==> src/rtl/arp_cam_rnd_idx_pkg.sv <==
// Shared types and helpers for the ARP CAM victim-index generator.
// Holds the FSM state enum, default Galois feedback masks and the LFSR step function.
package arp_cam_rnd_pkg;

  typedef enum logic [1:0] {
    IDLE = 2'd0,
    DRAW = 2'd1,
    HOLD = 2'd2
  } fsm_e;

  localparam logic [15:0] POLY_W16 = 16'hD35B;
  localparam logic [31:0] POLY_W32 = 32'h80200003;

  function automatic logic [63:0] default_poly(input int width);
    return (width == 32) ? 64'(POLY_W32) : 64'(POLY_W16);
  endfunction

  // Operands are zero-extended by the caller, so one 64-bit step serves every width.
  function automatic logic [63:0] lfsr_next(input logic [63:0] state, input logic [63:0] poly);
    return (state >> 1) ^ (state[0] ? poly : 64'd0);
  endfunction

endpackage

==> src/rtl/arp_cam_rnd_idx_if.sv <==
// Request/response and seed bus between the CAM controller (master) and the
// victim-index generator (slave).
interface arp_cam_rnd_idx_if #(
  parameter int WIDTH = 16,
  parameter int IDX_W = 4
);
  logic             SeedLoad;
  logic [WIDTH-1:0] SeedVal;
  logic [WIDTH-1:0] Rnd;
  logic             ReqVld;
  logic             ReqRdy;
  logic             RspVld;
  logic             RspRdy;
  logic [IDX_W-1:0] RspIdx;
  logic             RspFallback;

  modport master (
    output SeedLoad, SeedVal, ReqVld, RspRdy,
    input  Rnd, ReqRdy, RspVld, RspIdx, RspFallback
  );

  modport slave (
    input  SeedLoad, SeedVal, ReqVld, RspRdy,
    output Rnd, ReqRdy, RspVld, RspIdx, RspFallback
  );
endinterface

==> src/rtl/arp_cam_rnd_idx_lfsr.sv <==
// Free-running Galois LFSR with seed load. Define ARP_CAM_RND_LOCKUP_FIX_EN to
// replace a zero seed with all-ones, since zero is a fixed point of the register.
module arp_cam_lfsr
  import arp_cam_rnd_pkg::*;
#(
  parameter int               WIDTH = 16,
  parameter logic [WIDTH-1:0] POLY  = WIDTH'(default_poly(WIDTH))
) (
  input  logic             Clk,
  input  logic             Rst,
  input  logic             SeedLoad,
  input  logic [WIDTH-1:0] SeedVal,
  output logic [WIDTH-1:0] Rnd
);

  logic [WIDTH-1:0] seed_eff;
  logic [WIDTH-1:0] rnd_next;

`ifdef ARP_CAM_RND_LOCKUP_FIX_EN
  assign seed_eff = (SeedVal == '0) ? '1 : SeedVal;
`else
  assign seed_eff = SeedVal;
`endif

  assign rnd_next = WIDTH'(lfsr_next(64'(Rnd), 64'(POLY)));

  always_ff @(posedge Clk) begin
    if (Rst) begin
      Rnd <= '1;
    end else if (SeedLoad) begin
      Rnd <= seed_eff;
    end else begin
      Rnd <= rnd_next;
    end
  end

endmodule

==> src/rtl/arp_cam_rnd_idx.sv <==
// Victim-index generator: draws LFSR candidates until one is <= IDX_MAX, falling back
// to a round-robin index after MAX_TRIES rejects. Optional macro: ARP_CAM_RND_LOCKUP_FIX_EN.
module arp_cam_rnd_idx
  import arp_cam_rnd_pkg::*;
#(
  parameter int               WIDTH     = 16,
  parameter logic [WIDTH-1:0] POLY      = WIDTH'(default_poly(WIDTH)),
  parameter int               IDX_W     = 4,
  parameter int               IDX_MAX   = 15,
  parameter int               MAX_TRIES = 8
) (
  input  logic              Clk,
  input  logic              Rst,
  arp_cam_rnd_idx_if.slave  bus
);

  localparam logic [IDX_W-1:0] IDX_MAX_L  = IDX_W'(IDX_MAX);
  localparam logic [7:0]       TRIES_LAST = 8'(MAX_TRIES - 1);

  fsm_e             state_reg, state_next;
  logic [7:0]       tries_reg, tries_next;
  logic [IDX_W-1:0] rr_reg, rr_next;
  logic [IDX_W-1:0] idx_reg, idx_next;
  logic             vld_reg, vld_next;
  logic             fb_reg, fb_next;
  logic [WIDTH-1:0] rnd;
  logic [IDX_W-1:0] cand;
  logic             in_range;

  arp_cam_lfsr #(
    .WIDTH (WIDTH),
    .POLY  (POLY)
  ) u_lfsr (
    .Clk      (Clk),
    .Rst      (Rst),
    .SeedLoad (bus.SeedLoad),
    .SeedVal  (bus.SeedVal),
    .Rnd      (rnd)
  );

  // Candidate is the LFSR state before this edge's update.
  assign cand = rnd[IDX_W-1:0];

  // A full index range can never reject, so skip a comparison that is always true.
  generate
    if (IDX_MAX == (2 ** IDX_W) - 1) begin : g_full_range
      assign in_range = 1'b1;
    end else begin : g_part_range
      assign in_range = (cand <= IDX_MAX_L);
    end
  endgenerate

  always_comb begin
    state_next = state_reg;
    tries_next = tries_reg;
    rr_next    = rr_reg;
    idx_next   = idx_reg;
    vld_next   = vld_reg;
    fb_next    = fb_reg;
    case (state_reg)
      IDLE: begin
        if (bus.ReqVld) begin
          state_next = DRAW;
          tries_next = '0;
        end
      end
      DRAW: begin
        if (in_range) begin
          idx_next   = cand;
          fb_next    = 1'b0;
          vld_next   = 1'b1;
          state_next = HOLD;
        end else if (tries_reg == TRIES_LAST) begin
          idx_next   = rr_reg;
          fb_next    = 1'b1;
          vld_next   = 1'b1;
          rr_next    = (rr_reg == IDX_MAX_L) ? '0 : rr_reg + IDX_W'(1);
          state_next = HOLD;
        end else begin
          tries_next = tries_reg + 8'd1;
        end
      end
      HOLD: begin
        if (bus.RspRdy) begin
          vld_next   = 1'b0;
          state_next = IDLE;
        end
      end
      default: state_next = IDLE;
    endcase
  end

  always_ff @(posedge Clk) begin
    if (Rst) begin
      state_reg <= IDLE;
      tries_reg <= '0;
      rr_reg    <= '0;
      idx_reg   <= '0;
      vld_reg   <= 1'b0;
      fb_reg    <= 1'b0;
    end else begin
      state_reg <= state_next;
      tries_reg <= tries_next;
      rr_reg    <= rr_next;
      idx_reg   <= idx_next;
      vld_reg   <= vld_next;
      fb_reg    <= fb_next;
    end
  end

  assign bus.Rnd         = rnd;
  assign bus.ReqRdy      = (state_reg == IDLE) && !Rst;
  assign bus.RspVld      = vld_reg;
  assign bus.RspIdx      = idx_reg;
  assign bus.RspFallback = fb_reg;

endmodule

==> src/flat_wrapper.sv <==
// flat-port wrapper written by rule: the top's interface ports become plain ports
module arp_cam_rnd_idx_flat import arp_cam_rnd_pkg::*;
#(
  parameter int               WIDTH     = 16,
  parameter logic [WIDTH-1:0] POLY      = WIDTH'(default_poly(WIDTH)),
  parameter int               IDX_W     = 4,
  parameter int               IDX_MAX   = 15,
  parameter int               MAX_TRIES = 8
)
  (Clk, Rst, bus_SeedLoad, bus_SeedVal, bus_ReqVld, bus_RspRdy, bus_Rnd, bus_ReqRdy, bus_RspVld, bus_RspIdx, bus_RspFallback);
  arp_cam_rnd_idx_if #(.WIDTH(WIDTH), .IDX_W(IDX_W)) bus_i ();
  input  logic Clk;
  input  logic Rst;
  input wire logic [$bits(bus_i.SeedLoad)-1:0] bus_SeedLoad;
  input wire logic [$bits(bus_i.SeedVal)-1:0] bus_SeedVal;
  input wire logic [$bits(bus_i.ReqVld)-1:0] bus_ReqVld;
  input wire logic [$bits(bus_i.RspRdy)-1:0] bus_RspRdy;
  output wire logic [$bits(bus_i.Rnd)-1:0] bus_Rnd;
  output wire logic [$bits(bus_i.ReqRdy)-1:0] bus_ReqRdy;
  output wire logic [$bits(bus_i.RspVld)-1:0] bus_RspVld;
  output wire logic [$bits(bus_i.RspIdx)-1:0] bus_RspIdx;
  output wire logic [$bits(bus_i.RspFallback)-1:0] bus_RspFallback;
  assign bus_i.SeedLoad = bus_SeedLoad;
  assign bus_i.SeedVal = bus_SeedVal;
  assign bus_i.ReqVld = bus_ReqVld;
  assign bus_i.RspRdy = bus_RspRdy;
  assign bus_Rnd = bus_i.Rnd;
  assign bus_ReqRdy = bus_i.ReqRdy;
  assign bus_RspVld = bus_i.RspVld;
  assign bus_RspIdx = bus_i.RspIdx;
  assign bus_RspFallback = bus_i.RspFallback;
  arp_cam_rnd_idx #(.WIDTH(WIDTH), .POLY(POLY), .IDX_W(IDX_W), .IDX_MAX(IDX_MAX), .MAX_TRIES(MAX_TRIES)) u_core (.Clk(Clk), .Rst(Rst), .bus(bus_i));
endmodule
==> config.mk <==
export PLATFORM = asap7
export DESIGN_NAME = arp_cam_rnd_idx_flat
export DESIGN_NICKNAME = d
export VERILOG_FILES = /design/src/rtl/arp_cam_rnd_idx_pkg.sv /design/src/rtl/arp_cam_rnd_idx_if.sv /design/src/rtl/arp_cam_rnd_idx_lfsr.sv /design/src/rtl/arp_cam_rnd_idx.sv /design/src/flat_wrapper.sv
export SDC_FILE = /design/constraint.sdc
export NUM_CORES = 1
export LEC_CHECK = 0
export ABC_AREA = 0
export BUFFER_PORTS_ARGS = -buffer_cell BUFx3_ASAP7_75t_R
export CORE_UTILIZATION = 35
export CORNER = BC
export DETAILED_ROUTE_END_ITERATION = 12
export GPL_TIMING_DRIVEN = 1
export PLACE_DENSITY = 0.65
export SKIP_LAST_GASP = 1
export SYNTH_ARGS = -nofsm -noshare
export SYNTH_HDL_FRONTEND = slang
export SYNTH_SLANG_ARGS = --single-unit
==> constraint.sdc <==
# times in ps, capacitances in fF
create_clock -name Clk -period 185 [get_ports Clk]
set_input_delay 18.5 -clock Clk [delete_from_list [all_inputs] [get_ports Clk]]
set_output_delay 18.5 -clock Clk [all_outputs]
set_load 5 [all_outputs]
## Word-level counts from Yosys, hierarchy flattened

Index checks and enable logic that the tools add are counted.

- Input port bits: 21
- Bits in registers: 23
- Word-level logic and storage cells: 22
- Output and inout port bits: 23

- Bitwise logic cells: 1
- Equal/unequal tests: 4
- Reduce and logical (&&, ||, !) cells: 6
- Muxes and demuxes: 7

Operators by type and width:

| kind | number |
|---|---|
| $mux 16 | 2 |
| $xor 15x16->16 | 1 |
| $pmux 2 s3 | 1 |
| $mux 2 | 2 |
| $ne 2x2->1 const B | 2 |
| $reduce_and 2->1 | 2 |
| $eq 2x1->1 const B | 1 |
| $eq 2x2->1 const B | 1 |
| $logic_not 2->1 | 1 |
| $pmux 1 s2 | 1 |
| $reduce_bool 2->1 | 1 |
| $logic_and 1x1->1 | 1 |
| $logic_not 1->1 | 1 |
| $mux 1 | 1 |

## Logic depth before layout (Yosys ltp)

Gate-level depths: netlist of the first run.

- Word-level depth: 3
- Depth in mapped cells: 4
- Gate-level depth less buffers: 3

## Hierarchy

A second synthesis of the first run with hierarchy kept.

- Cell total of the unflattened synthesis: 120
- Area, all modules: 15.834 um2

By module, submodules not included:

| module | cells each | area each (um2) | sequential area each (um2) | times used |
|---|---|---|---|---|
| arp_cam_lfsr | 87 | 11.460 | 4.666 | 1 |
| arp_cam_rnd_idx | 33 | 4.374 | 2.041 | 1 |

## Worst setup path after synthesis of the first run

No wires, ideal clock.

- Path type: register to register
- Start: register u_core.u_lfsr.Rnd[0]
- End: register u_core.idx_reg[0], in the netlist u_core.bus.RspIdx[0]
- Arrival: 106.6 ps
- Clock period less this slack: 121.9 ps
- Stages on the path, launching flop included: 4
- Data required time: 169.8 ps
- Path buffers: 1
- Setup slack: 63.1 ps
- Setup time: 15.2 ps
- Cells stage by stage: DFFHQNx1 -> BUFx4f -> INVx1 -> OA211x2

RTL lines:

| what | RTL line | RTL |
|---|---|---|
| start, declared | arp_cam_rnd_idx_lfsr.sv:13 | `output logic [WIDTH-1:0] Rnd` |
| start signal, assigned | arp_cam_rnd_idx_lfsr.sv:33 | `Rnd <= rnd_next;` |
| end signal, assigned | arp_cam_rnd_idx.sv:105 | `idx_reg <= idx_next;` |
| end, declared | arp_cam_rnd_idx.sv:23 | `logic [IDX_W-1:0] idx_reg, idx_next;` |

No word-level cell between the ends.

## Worst setup path after layout of the first run

- Start: register u_core.u_lfsr.Rnd[0]
- End: output bus_Rnd[0]

RTL lines:

| what | RTL line | RTL |
|---|---|---|
| end, declared | flat_wrapper.sv:18 | `output wire logic [$bits(bus_i.Rnd)-1:0] bus_Rnd;` |

No word-level cell between the ends.

==> results.sh, run 1 <==
export IMPL_final_cell_mix="BUFx3, INVx1, DFFHQNx1"
export IMPL_synth_warnings=1
export IMPL_clockBufferDepth=2
export IMPL_combPwrFrac_pct=31.4
export IMPL_synth_top_area_cell="DFFHQNx1"
export IMPL_worstMarginPinSlew_ps=82.3
export IMPL_cpLargestDelayFamily="flip-flops"
export IMPL_io_pins=44
export IMPL_irDropWorstVdd_uv=4360
export IMPL_wl_m2_um=112
export IMPL_via_count=1061
export IMPL_hold_viol_final=0
export IMPL_crit_path_max_fanout=11
export IMPL_worstSetupStartpoint="u_core.u_lfsr.Rnd[0]$_SDFF_PP1_"
export IMPL_grt_pass1_wl_um=465
export IMPL_cts_root_buffer="BUFx2"
export IMPL_switching_power_w=0.000134
export IMPL_clock_sinks=23
export IMPL_holdCritStartpoint="bus_ReqVld"
export IMPL_grt_max_degree=18
export IMPL_drive_gt1_share_pct=52.1
export IMPL_final_nets=185
export IMPL_ys_seq_area_share_pct=42.8
export IMPL_portBuffers=42
export IMPL_grt_util_all_layers_pct=4.81
export IMPL_finalSetupTns_ps=0
export IMPL_drc=0
export IMPL_internal_power_w=0.000313
export IMPL_max_freq_ghz=5.90
export IMPL_yosysTopAreaCellShare_pct=42.8
export IMPL_synthCells=119
export IMPL_rrSetupSlack_ps=49
export IMPL_p_leak_nw=13.4
export IMPL_coreArea_um2=43.0
export IMPL_cts_tree="built"
export IMPL_dp_hpwl_um=230
export IMPL_area_growth_pct=30.6
export IMPL_hold_class="in -> reg"
export IMPL_overflow=0
export IMPL_holdPathStages=3
export IMPL_cp_end_kind="output pin"
export IMPL_start_kind="register"
export IMPL_die_y_um=8.69
export IMPL_crit_chain="INVx1 -> BUFx3"
export IMPL_seqPwrFrac_pct=49.5
export IMPL_drtAntennaViolNets=0
export IMPL_worst_ep_arrival_time_ps=151
export IMPL_wl_m4_um=31
export IMPL_p_per_area_nw_per_um2=21800
export IMPL_fp_row_count=24
export IMPL_routed_wl_um=284
export IMPL_criticalPathCategory="reg -> out"
export IMPL_cp_num_buf_inv=2
export IMPL_antenna_cells=0
export IMPL_cp_required_ps=167
export IMPL_gp_congestion=0.491
export IMPL_status="completed"
export IMPL_critPathMaxStageDelay_ps=72
export IMPL_dieArea_um2=75.5
export IMPL_drtPass1Iterations=3
export IMPL_die_x_um=8.69
export IMPL_min_delay_worst_endpoint="u_core.state_reg[0]$_SDFFE_PP0P_"
export IMPL_final_max_slew_viol_count=0
export IMPL_ff2ff_path_depth=2
export IMPL_ys_ff_latch=23
export IMPL_synthesis_area_um2=15.7
export IMPL_rr_endpoint="u_core.u_lfsr.Rnd[14]$_SDFF_PP1_"
export IMPL_fin_ws_ps=15.5
export IMPL_grt_pass1_vias=1082
export IMPL_place_ws_ps=45.7
export IMPL_avgRoutedWirePerCell_um=1.35
export IMPL_avgViaCountPerCell=5.03
export IMPL_fin_crit_ps=169
export IMPL_finalSetupViolCount=0
export IMPL_sw_frac_of_total_pct=30.0
export IMPL_syn_num_nets=140
export IMPL_clock_latency_ps=35
export IMPL_wl_m3_um=122
export IMPL_post_cts_setup_buffers=0
export IMPL_post_route_period_util_pct=91.6
export IMPL_initial_core_util_pct=36.4
export IMPL_pwr_share_clk_pct=19.1
export IMPL_clk_pin_slew_ps=28
export IMPL_final_common_cell="BUFx3"
export IMPL_slew_headroom_pct=74.3
export IMPL_r2r_start="u_core.u_lfsr.Rnd[0]$_SDFF_PP1_"
export IMPL_ctsHtreeMaxLevel=1
export IMPL_ys_types=24
export IMPL_drv_cap=0
export IMPL_cp_slowest_cell="DFFHQNx1"
export IMPL_syn_area_per_cell_um2=0.132
export IMPL_rsz0062_at_grt="false"
export IMPL_cts_made_buffers=3
export IMPL_largest_reg_flops=16
export IMPL_skew_ps=2.68
export IMPL_dr_first_iter_drc_count=10
export IMPL_synth_area_leaders="DFFHQNx1, XOR2x2, OR3x1"
-- worst register-to-register path: cells and delay by family (launching register included) --
family,cells,stage delay (ps)
flip-flops,1,74
XOR/XNOR,1,41
AO/OA/AOI/OAI,1,15
-- synthesized netlist by cell type --
library cell and number:
INVx1 24, DFFHQNx1 23, OR3x1 14, XOR2x2 9, NOR2x1 7, AND2x2 6
OA21x2 6, AO21x1 4, OA211x2 4, BUFx3 3, OA22x2 3, AND2x4 2
BUFx6f 2, NAND2x1 2, AND3x1 1, AND3x4 1, AOI211x1 1, AOI21x1 1
BUFx12f 1, BUFx2 1, BUFx4f 1, INVx2 1, OR2x2 1, TIELOx1 1
-- layer usage --
| layer | vias up | GRT usage (%) | part of all wire [%] |
|---|---|---|---|
| M2 | 525 | 9.75 | 39 |
| M4 | 21 | 3.03 | 11 |
| M6 | 0 | 0 | 0 |
| M7 | - | 0 | 0 |
| M5 | 0 | 2.32 | 6.3 |
| M1 | 452 | - | - |
| M3 | 63 | 8.67 | 43 |
-- through the flow --
stage | instances | util, % | power [W] | cell area, µm² | hold slack, ps
floorplan | 119 | - | 0.000331 | 15.7 | 21.5
global placement | 201 | 45.9 | 0.000365 | 19.7 | 32.6
detailed placement | 201 | 45.9 | 0.000367 | 19.7 | 32.8
CTS | 211 | 47.6 | 0.000450 | 20.5 | 4.04
global route | 211 | 47.6 | 0.000459 | 20.5 | 3.41
finish | 211 | 47.6 | 0.000447 | 20.5 | 4.64
-- power by group through the flow --
stage	clock network (W)	logic, W	registers, W
after floorplan	0	0.000108	0.000223
after global placement	0	0.000137	0.000228
after detailed placement	0	0.000138	0.000228
after CTS	0.0000872	0.000141	0.000222
after global routing	0.0000910	0.000145	0.000223
final	0.0000853	0.000140	0.000221
-- how the worst max path moves through the flow --
stage	slack (ps)	to	depth (start not counted)
after global placement	48	u_core.u_lfsr.Rnd[6]$_SDFF_PP1_	2
after floorplan	63	u_core.bus.RspIdx[0]$_SDFFE_PP0P_	3
after global routing	9	bus_Rnd[0]	2
after detailed placement	46	u_core.u_lfsr.Rnd[6]$_SDFF_PP1_	2
final	16	bus_Rnd[0]	2
after CTS	13	bus_Rnd[0]	2
-- cell families (layout without fill, tap and decap cells) --
family | Yosys count | in the layout | share of synthesized area, %
compound gates | 19 | 19 | 13.8
flops | 23 | 23 | 42.8
xor+xnor | 9 | 9 | 9.21
other cells | 1 | 1 | 0.279
simple gates | 34 | 34 | 20.5
buf+inv | 33 | 77 | 13.5
-- cell type report --
cell class | count | area, µm²
clock buffer | 4 | 0.292
fill | 233 | 22.6
tap | 48 | 1.40
multi-input combinational | 62 | 6.81
timing repair buffer | 48 | 4.11
tie | 1 | 0.0437
inverter | 25 | 1.11
sequential | 23 | 6.71
-- what timing repair did --
| item | 4_1_cts | 5_1_grt |
|---|---|---|
| hold buffers | 6 | 0 |
| resized for setup | 0 | 0 |
| hold endpoints to repair | 6 | 0 |
Note: power is estimated with default switching activity, not from simulation.
==> inputs of run 2 (changes only) <==
--- a/config.mk
+++ b/config.mk
@@ -15,4 +15,6 @@
 export SKIP_LAST_GASP = 1
 export SYNTH_ARGS = -nofsm -noshare
 export SYNTH_HDL_FRONTEND = slang
+export SYNTH_HIERARCHICAL = 1
+export SYNTH_MINIMUM_KEEP_SIZE = 0
 export SYNTH_SLANG_ARGS = --single-unit
==> run 2 against run 1 <==
Cell count down 0.95%. Critical path depth is the same. Largest power group unchanged. Critical path type unchanged. Power decreased by 0.39%.
==> results.sh, run 2 <==
export IMPL_dieArea_um2=76.1
export IMPL_dp_hpwl_um=228
export IMPL_n_fill_cell=239
export IMPL_hold_viol_final=0
export IMPL_via_count=1059
export IMPL_clock_latency_ps=35
export IMPL_wl_m3_um=127
export IMPL_ys_seq_area_share_pct=42.4
export IMPL_cts_tree="built"
export IMPL_max_freq_ghz=6.27
export IMPL_finalSetupTns_ps=0
export IMPL_grt_max_degree=20
export IMPL_critPathMaxStageDelay_ps=61
export IMPL_grt_util_all_layers_pct=4.84
export IMPL_grt_pass1_wl_um=470
export IMPL_start_kind="register"
export IMPL_status="completed"
export IMPL_area_growth_pct=28.5
export IMPL_syn_area_per_cell_um2=0.132
export IMPL_largest_reg_flops=16
export IMPL_dr_first_iter_drc_count=3
export IMPL_avgViaCountPerCell=5.07
export IMPL_ys_ff_latch=23
export IMPL_p_leak_nw=13.6
export IMPL_post_dp_cell_area_um2=20.0
export IMPL_crit_path_max_fanout=8
export IMPL_cp_end_kind="output pin"
export IMPL_drtAntennaViolNets=0
export IMPL_cts_made_buffers=3
export IMPL_final_area_um2=20.4
export IMPL_synth_area_leaders="DFFHQNx1, OR3x1, XOR2x2"
export IMPL_wl_m4_um=38
export IMPL_wl_m2_um=109
export IMPL_final_common_cell="BUFx3"
export IMPL_cp_required_ps=167
export IMPL_synth_warnings=34
export IMPL_hold_class="in -> reg"
export IMPL_top_usage_layer="M2"
export IMPL_power_w=0.000445
export IMPL_grt_pass1_vias=1074
export IMPL_grt_use_m2_pct=9.32
export IMPL_synthesis_area_um2=15.8
export IMPL_antenna_cells=0
export IMPL_drtPass1Iterations=3
export IMPL_crit_chain="AND3x4 -> BUFx3"
export IMPL_ys_types=21
export IMPL_drv_cap=0
export IMPL_cts_root_buffer="BUFx2"
export IMPL_io_pins=44
export IMPL_fin_crit_ps=160
export IMPL_die_y_um=8.73
export IMPL_drive_gt1_share_pct=51.6
export IMPL_fp_row_count=24
export IMPL_synth_top_area_cell="DFFHQNx1"
export IMPL_netlist_top_cells_count="DFFHQNx1, INVx1, OR3x1, OA21x2, XOR2x2"
export IMPL_p_per_area_nw_per_um2=21900
export IMPL_worstMarginPinSlew_ps=52.9
export IMPL_final_nets=183
export IMPL_initial_core_util_pct=36.5
export IMPL_final_max_slew_viol_count=0
export IMPL_synthCells=120
export IMPL_cp_slowest_cell="DFFHQNx1"
export IMPL_coreArea_um2=43.4
export IMPL_ctsHtreeMaxLevel=1
export IMPL_ctsResizeCount=0
export IMPL_avgRoutedWirePerCell_um=1.36
export IMPL_final_cell_mix="BUFx3, INVx1, DFFHQNx1"
export IMPL_grt_util_m4_pct=3.86
export IMPL_synthArstFlopShare_pct=0
export IMPL_synth_flop_cell="DFFHQNx1"
export IMPL_drc=0
export IMPL_slew_headroom_pct=83.5
export IMPL_clock_sinks=23
export IMPL_routed_wl_um=285
export IMPL_irDropWorstVdd_uv=4770
export IMPL_syn_num_nets=141
export IMPL_portBuffers=42
export IMPL_die_x_um=8.73
export IMPL_worst_ep_arrival_time_ps=141
export IMPL_criticalPathCategory="reg -> out"
export IMPL_clockBufferDepth=2
export IMPL_overflow=0
export IMPL_post_route_period_util_pct=86.2
export IMPL_finalSetupViolCount=0
export IMPL_yosysTopAreaCellShare_pct=42.4
export IMPL_clk_pin_slew_ps=27
export IMPL_gp_congestion=0.492
export IMPL_skew_ps=2.38
export IMPL_m3_usage_pct=9.12
export IMPL_rsz0062_at_grt="false"
## run 2: critical path, delay by kind of cell, from the launching register on
kind	cells	cell delay, ps
DFF	1	61
and+or+nand+nor	1	27
buffers and inverters	1	17
## run 2: cell type report
class,count,area [µm²],share of cell area [%]
sequential,23,6.71,33.0
tap,48,1.40,6.88
clock buffer,4,0.292,1.43
timing repair buffer,44,3.83,18.8
inverter,25,1.15,5.66
multi-input combinational,64,6.93,34.0
tie,1,0.0437,0.215
## run 2: where the power goes
group | switching [W] | internal, W | leakage, nW
clock network | 0.0000561 | 0.0000291 | 0.174
logic | 0.0000645 | 0.0000758 | 10.0
registers | 0.0000134 | 0.000206 | 3.36
total | 0.000134 | 0.000311 | 13.6
## run 2: layer usage
layer  vias up  share of wire, %
M4          14                13
M5           0               3.5
M3          59                45
M2         535                38
M7           -                 0
M1         451                 -
M6           0                 0
## run 2: final timing paths
path | from | endpoint | slack [ps] | cells after the start
min | Rst | u_core/bus.RspVld$_SDFFE_PP0P_ | 2 | 2
min reg2reg | u_core/bus.RspVld$_SDFFE_PP0P_ | u_core/bus.RspVld$_SDFFE_PP0P_ | 47 | 1
max reg2reg | u_core/u_lfsr/Rnd[0]$_SDFF_PP1_ | u_core/u_lfsr/Rnd[4]$_SDFF_PP1_ | 53 | 3
max | u_core/state_reg[0]$_SDFFE_PP0P_ | bus_ReqRdy | 25 | 2
## run 2: kinds of logic (layout without fill, tap and decap cells)
| kind of cell | Yosys count | in the layout | synth area share [%] |
|---|---|---|---|
| AO/OA/AOI/OAI | 16 | 16 | 11.2 |
| XOR/XNOR | 9 | 9 | 9.12 |
| buffers and inverters | 32 | 73 | 13.6 |
| flip-flops | 23 | 23 | 42.4 |
| other | 1 | 1 | 0.276 |
| AND/OR/NAND/NOR | 39 | 39 | 23.4 |
## run 2: timing repair
item	CTS	global route
hold buffers	1	0
hold endpoints to repair	1	0
setup buffers	0	0
## run 2: stage by stage
| stage | hold slack (ps) | worst slack [ps] | instances | utilization (%) |
|---|---|---|---|---|
| 4_1_cts | 1.57 | 24.6 | 209 | 46.9 |
| 3_3_place_gp | 32.8 | 54.3 | 204 | 46.1 |
| 5_1_grt | 2.06 | 20.4 | 209 | 46.9 |
| 6_report | 1.79 | 25.5 | 209 | 46.9 |
| 3_5_place_dp | 32.6 | 52.1 | 204 | 46.1 |
| 2_1_floorplan | 15.2 | 50.4 | 120 | - |
==> inputs of run 3 (changes only) <==
--- a/config.mk
+++ b/config.mk
@@ -11,7 +11,7 @@
 export CORNER = BC
 export DETAILED_ROUTE_END_ITERATION = 12
 export GPL_TIMING_DRIVEN = 1
-export PLACE_DENSITY = 0.65
+export PLACE_DENSITY_LB_ADDON = 0.1
 export SKIP_LAST_GASP = 1
 export SYNTH_ARGS = -nofsm -noshare
 export SYNTH_HDL_FRONTEND = slang
==> run 3 against run 2 <==
Global-route usage barely moved. Setup slack improved by 1.3 ps. Core utilization did not move. Cell count did not move. Wire length rose by 3.5%. Worst hold slack improved by 0.71 ps. Via count fell by 0.94%. Critical path depth did not move. Clock-buffer cell count did not move. Clock power rose by 2%. Critical endpoint unchanged. Largest power group unchanged. Highest routed layer unchanged.
==> results.sh, run 3 (synthesis results as in run 2) <==
export IMPL_drtAntennaViolNets=0
export IMPL_top_usage_layer="M2"
export IMPL_largest_reg_flops=16
export IMPL_max_freq_ghz=6.32
export IMPL_clock_sinks=23
export IMPL_internal_power_w=0.000311
export IMPL_io_pins=44
export IMPL_final_nets=183
export IMPL_cp_required_ps=167
export IMPL_gp_congestion=0.480
export IMPL_start_kind="register"
export IMPL_grt_max_degree=20
export IMPL_avgRoutedWirePerCell_um=1.41
export IMPL_via_count=1049
export IMPL_final_common_cell="BUFx3"
export IMPL_skew_ps=3.76
export IMPL_hold_viol_final=0
export IMPL_finalSetupTns_ps=0
export IMPL_post_cts_setup_buffers=0
export IMPL_dp_cells=204
export IMPL_initial_core_util_pct=36.5
export IMPL_worst_ep_arrival_time_ps=140
export IMPL_drc=0
export IMPL_final_cell_mix="BUFx3, INVx1, DFFHQNx1"
export IMPL_fin_crit_ps=158
export IMPL_coreArea_um2=43.4
export IMPL_drv_cap=0
export IMPL_cpLargestDelayFamily="flip-flops"
export IMPL_antenna_cells=0
export IMPL_clk_pin_slew_ps=27
export IMPL_drive_gt1_share_pct=51.6
export IMPL_area_growth_pct=28.5
export IMPL_combPwrFrac_pct=31.5
export IMPL_sw_frac_of_total_pct=30.3
export IMPL_drtPass1Iterations=2
export IMPL_pwr_share_clk_pct=19.4
export IMPL_cts_root_buffer="BUFx2"
export IMPL_dp_hpwl_um=233
export IMPL_criticalPathCategory="reg -> out"
export IMPL_grt_pass1_wl_um=470
export IMPL_grt_pass1_vias=1075
export IMPL_seqPwrFrac_pct=49.0
export IMPL_m3_usage_pct=8.87
export IMPL_final_max_slew_viol_count=0
export IMPL_grt_util_m4_pct=2.79
export IMPL_clock_latency_ps=36
export IMPL_post_route_period_util_pct=85.5
export IMPL_rsz0062_at_grt="false"
export IMPL_die_x_um=8.73
export IMPL_switching_power_w=0.000135
export IMPL_fin_cells=209
export IMPL_ctsHtreeMaxLevel=1
export IMPL_die_y_um=8.73
export IMPL_post_dp_cell_area_um2=20.0
export IMPL_grt_util_all_layers_pct=4.87
export IMPL_cts_made_buffers=3
export IMPL_routed_wl_um=295
export IMPL_cp_end_kind="output pin"
export IMPL_portBuffers=42
export IMPL_irDropWorstVdd_uv=4030
export IMPL_worstMarginPinSlew_ps=51.2
export IMPL_finalSetupViolCount=0
export IMPL_dieArea_um2=76.1
export IMPL_overflow=0
export IMPL_cts_tree="built"
export IMPL_hold_class="in -> reg"
export IMPL_crit_chain="AND3x4 -> BUFx3"
export IMPL_cp_num_buf_inv=1
export IMPL_cp_slowest_cell="DFFHQNx1"
export IMPL_grt_use_m2_pct=9.76
export IMPL_final_area_um2=20.4
export IMPL_fp_row_count=24
export IMPL_status="completed"
export IMPL_p_leak_nw=13.6
export IMPL_p_per_area_nw_per_um2=21900
export IMPL_dr_first_iter_drc_count=15
export IMPL_crit_path_max_fanout=8
export IMPL_slew_headroom_pct=84.0
export IMPL_critPathMaxStageDelay_ps=61
export IMPL_avgViaCountPerCell=5.02
export IMPL_clockBufferDepth=2
[run 3: cell counts in the layout (fill, tap and decap cells not counted)]
No cell type changed its count.
[run 3: timing repair]
item                      CTS  global route
hold buffers                1             0
hold endpoints to repair    1             0
gates resized for setup     0             0
[run 3: worst paths after layout]
kind                                         start                              end  slack, ps  depth (start not counted)
hold / removal                                 Rst   u_core/bus.RspVld$_SDFFE_PP0P_          3                          2
setup / recovery  u_core/state_reg[0]$_SDFFE_PP0P_                       bus_ReqRdy         27                          2
hold reg to reg     u_core/bus.RspVld$_SDFFE_PP0P_   u_core/bus.RspVld$_SDFFE_PP0P_         47                          1
setup reg to reg   u_core/u_lfsr/Rnd[0]$_SDFF_PP1_  u_core/u_lfsr/Rnd[3]$_SDFF_PP1_         59                          3
[run 3: layout make-up]
type	instances	area (µm²)
fill	257	23.0
timing repair buffer	44	3.83
clock buffer	4	0.292
multi-input combinational	64	6.93
tie	1	0.0437
tap	48	1.40
inverter	25	1.15
sequential	23	6.71
[run 3: per-stage QoR]
step / utilization (%) / hold WS, ps / worst slack, ps / total power [W]
floorplan: - / 15.2 / 50.4 / 0.000330
global placement: 46.1 / 32.8 / 58.0 / 0.000367
detailed placement: 46.1 / 32.7 / 56.4 / 0.000367
CTS: 46.9 / 2.91 / 25.4 / 0.000448
global route: 46.9 / 2.29 / 21.6 / 0.000460
finish: 46.9 / 2.50 / 26.8 / 0.000447
[run 3: power groups by stage]
stage	Sequential [W]	Clock, W	Combinational, W
final	0.000219	0.0000868	0.000141
after global routing	0.000220	0.0000933	0.000146
after CTS	0.000219	0.0000870	0.000142
after detailed placement	0.000226	0	0.000141
after global placement	0.000226	0	0.000141
after floorplan	0.000223	0	0.000107
[run 3: metal layers]
layer | share of wire, % | routed length (µm) | up-vias
M1 | - | - | 451
M2 | 38 | 112 | 523
M3 | 44 | 131 | 54
M4 | 9.8 | 29 | 21
M5 | 7.1 | 21 | 0
M6 | 0 | 0 | 0
M7 | 0 | 0 | -
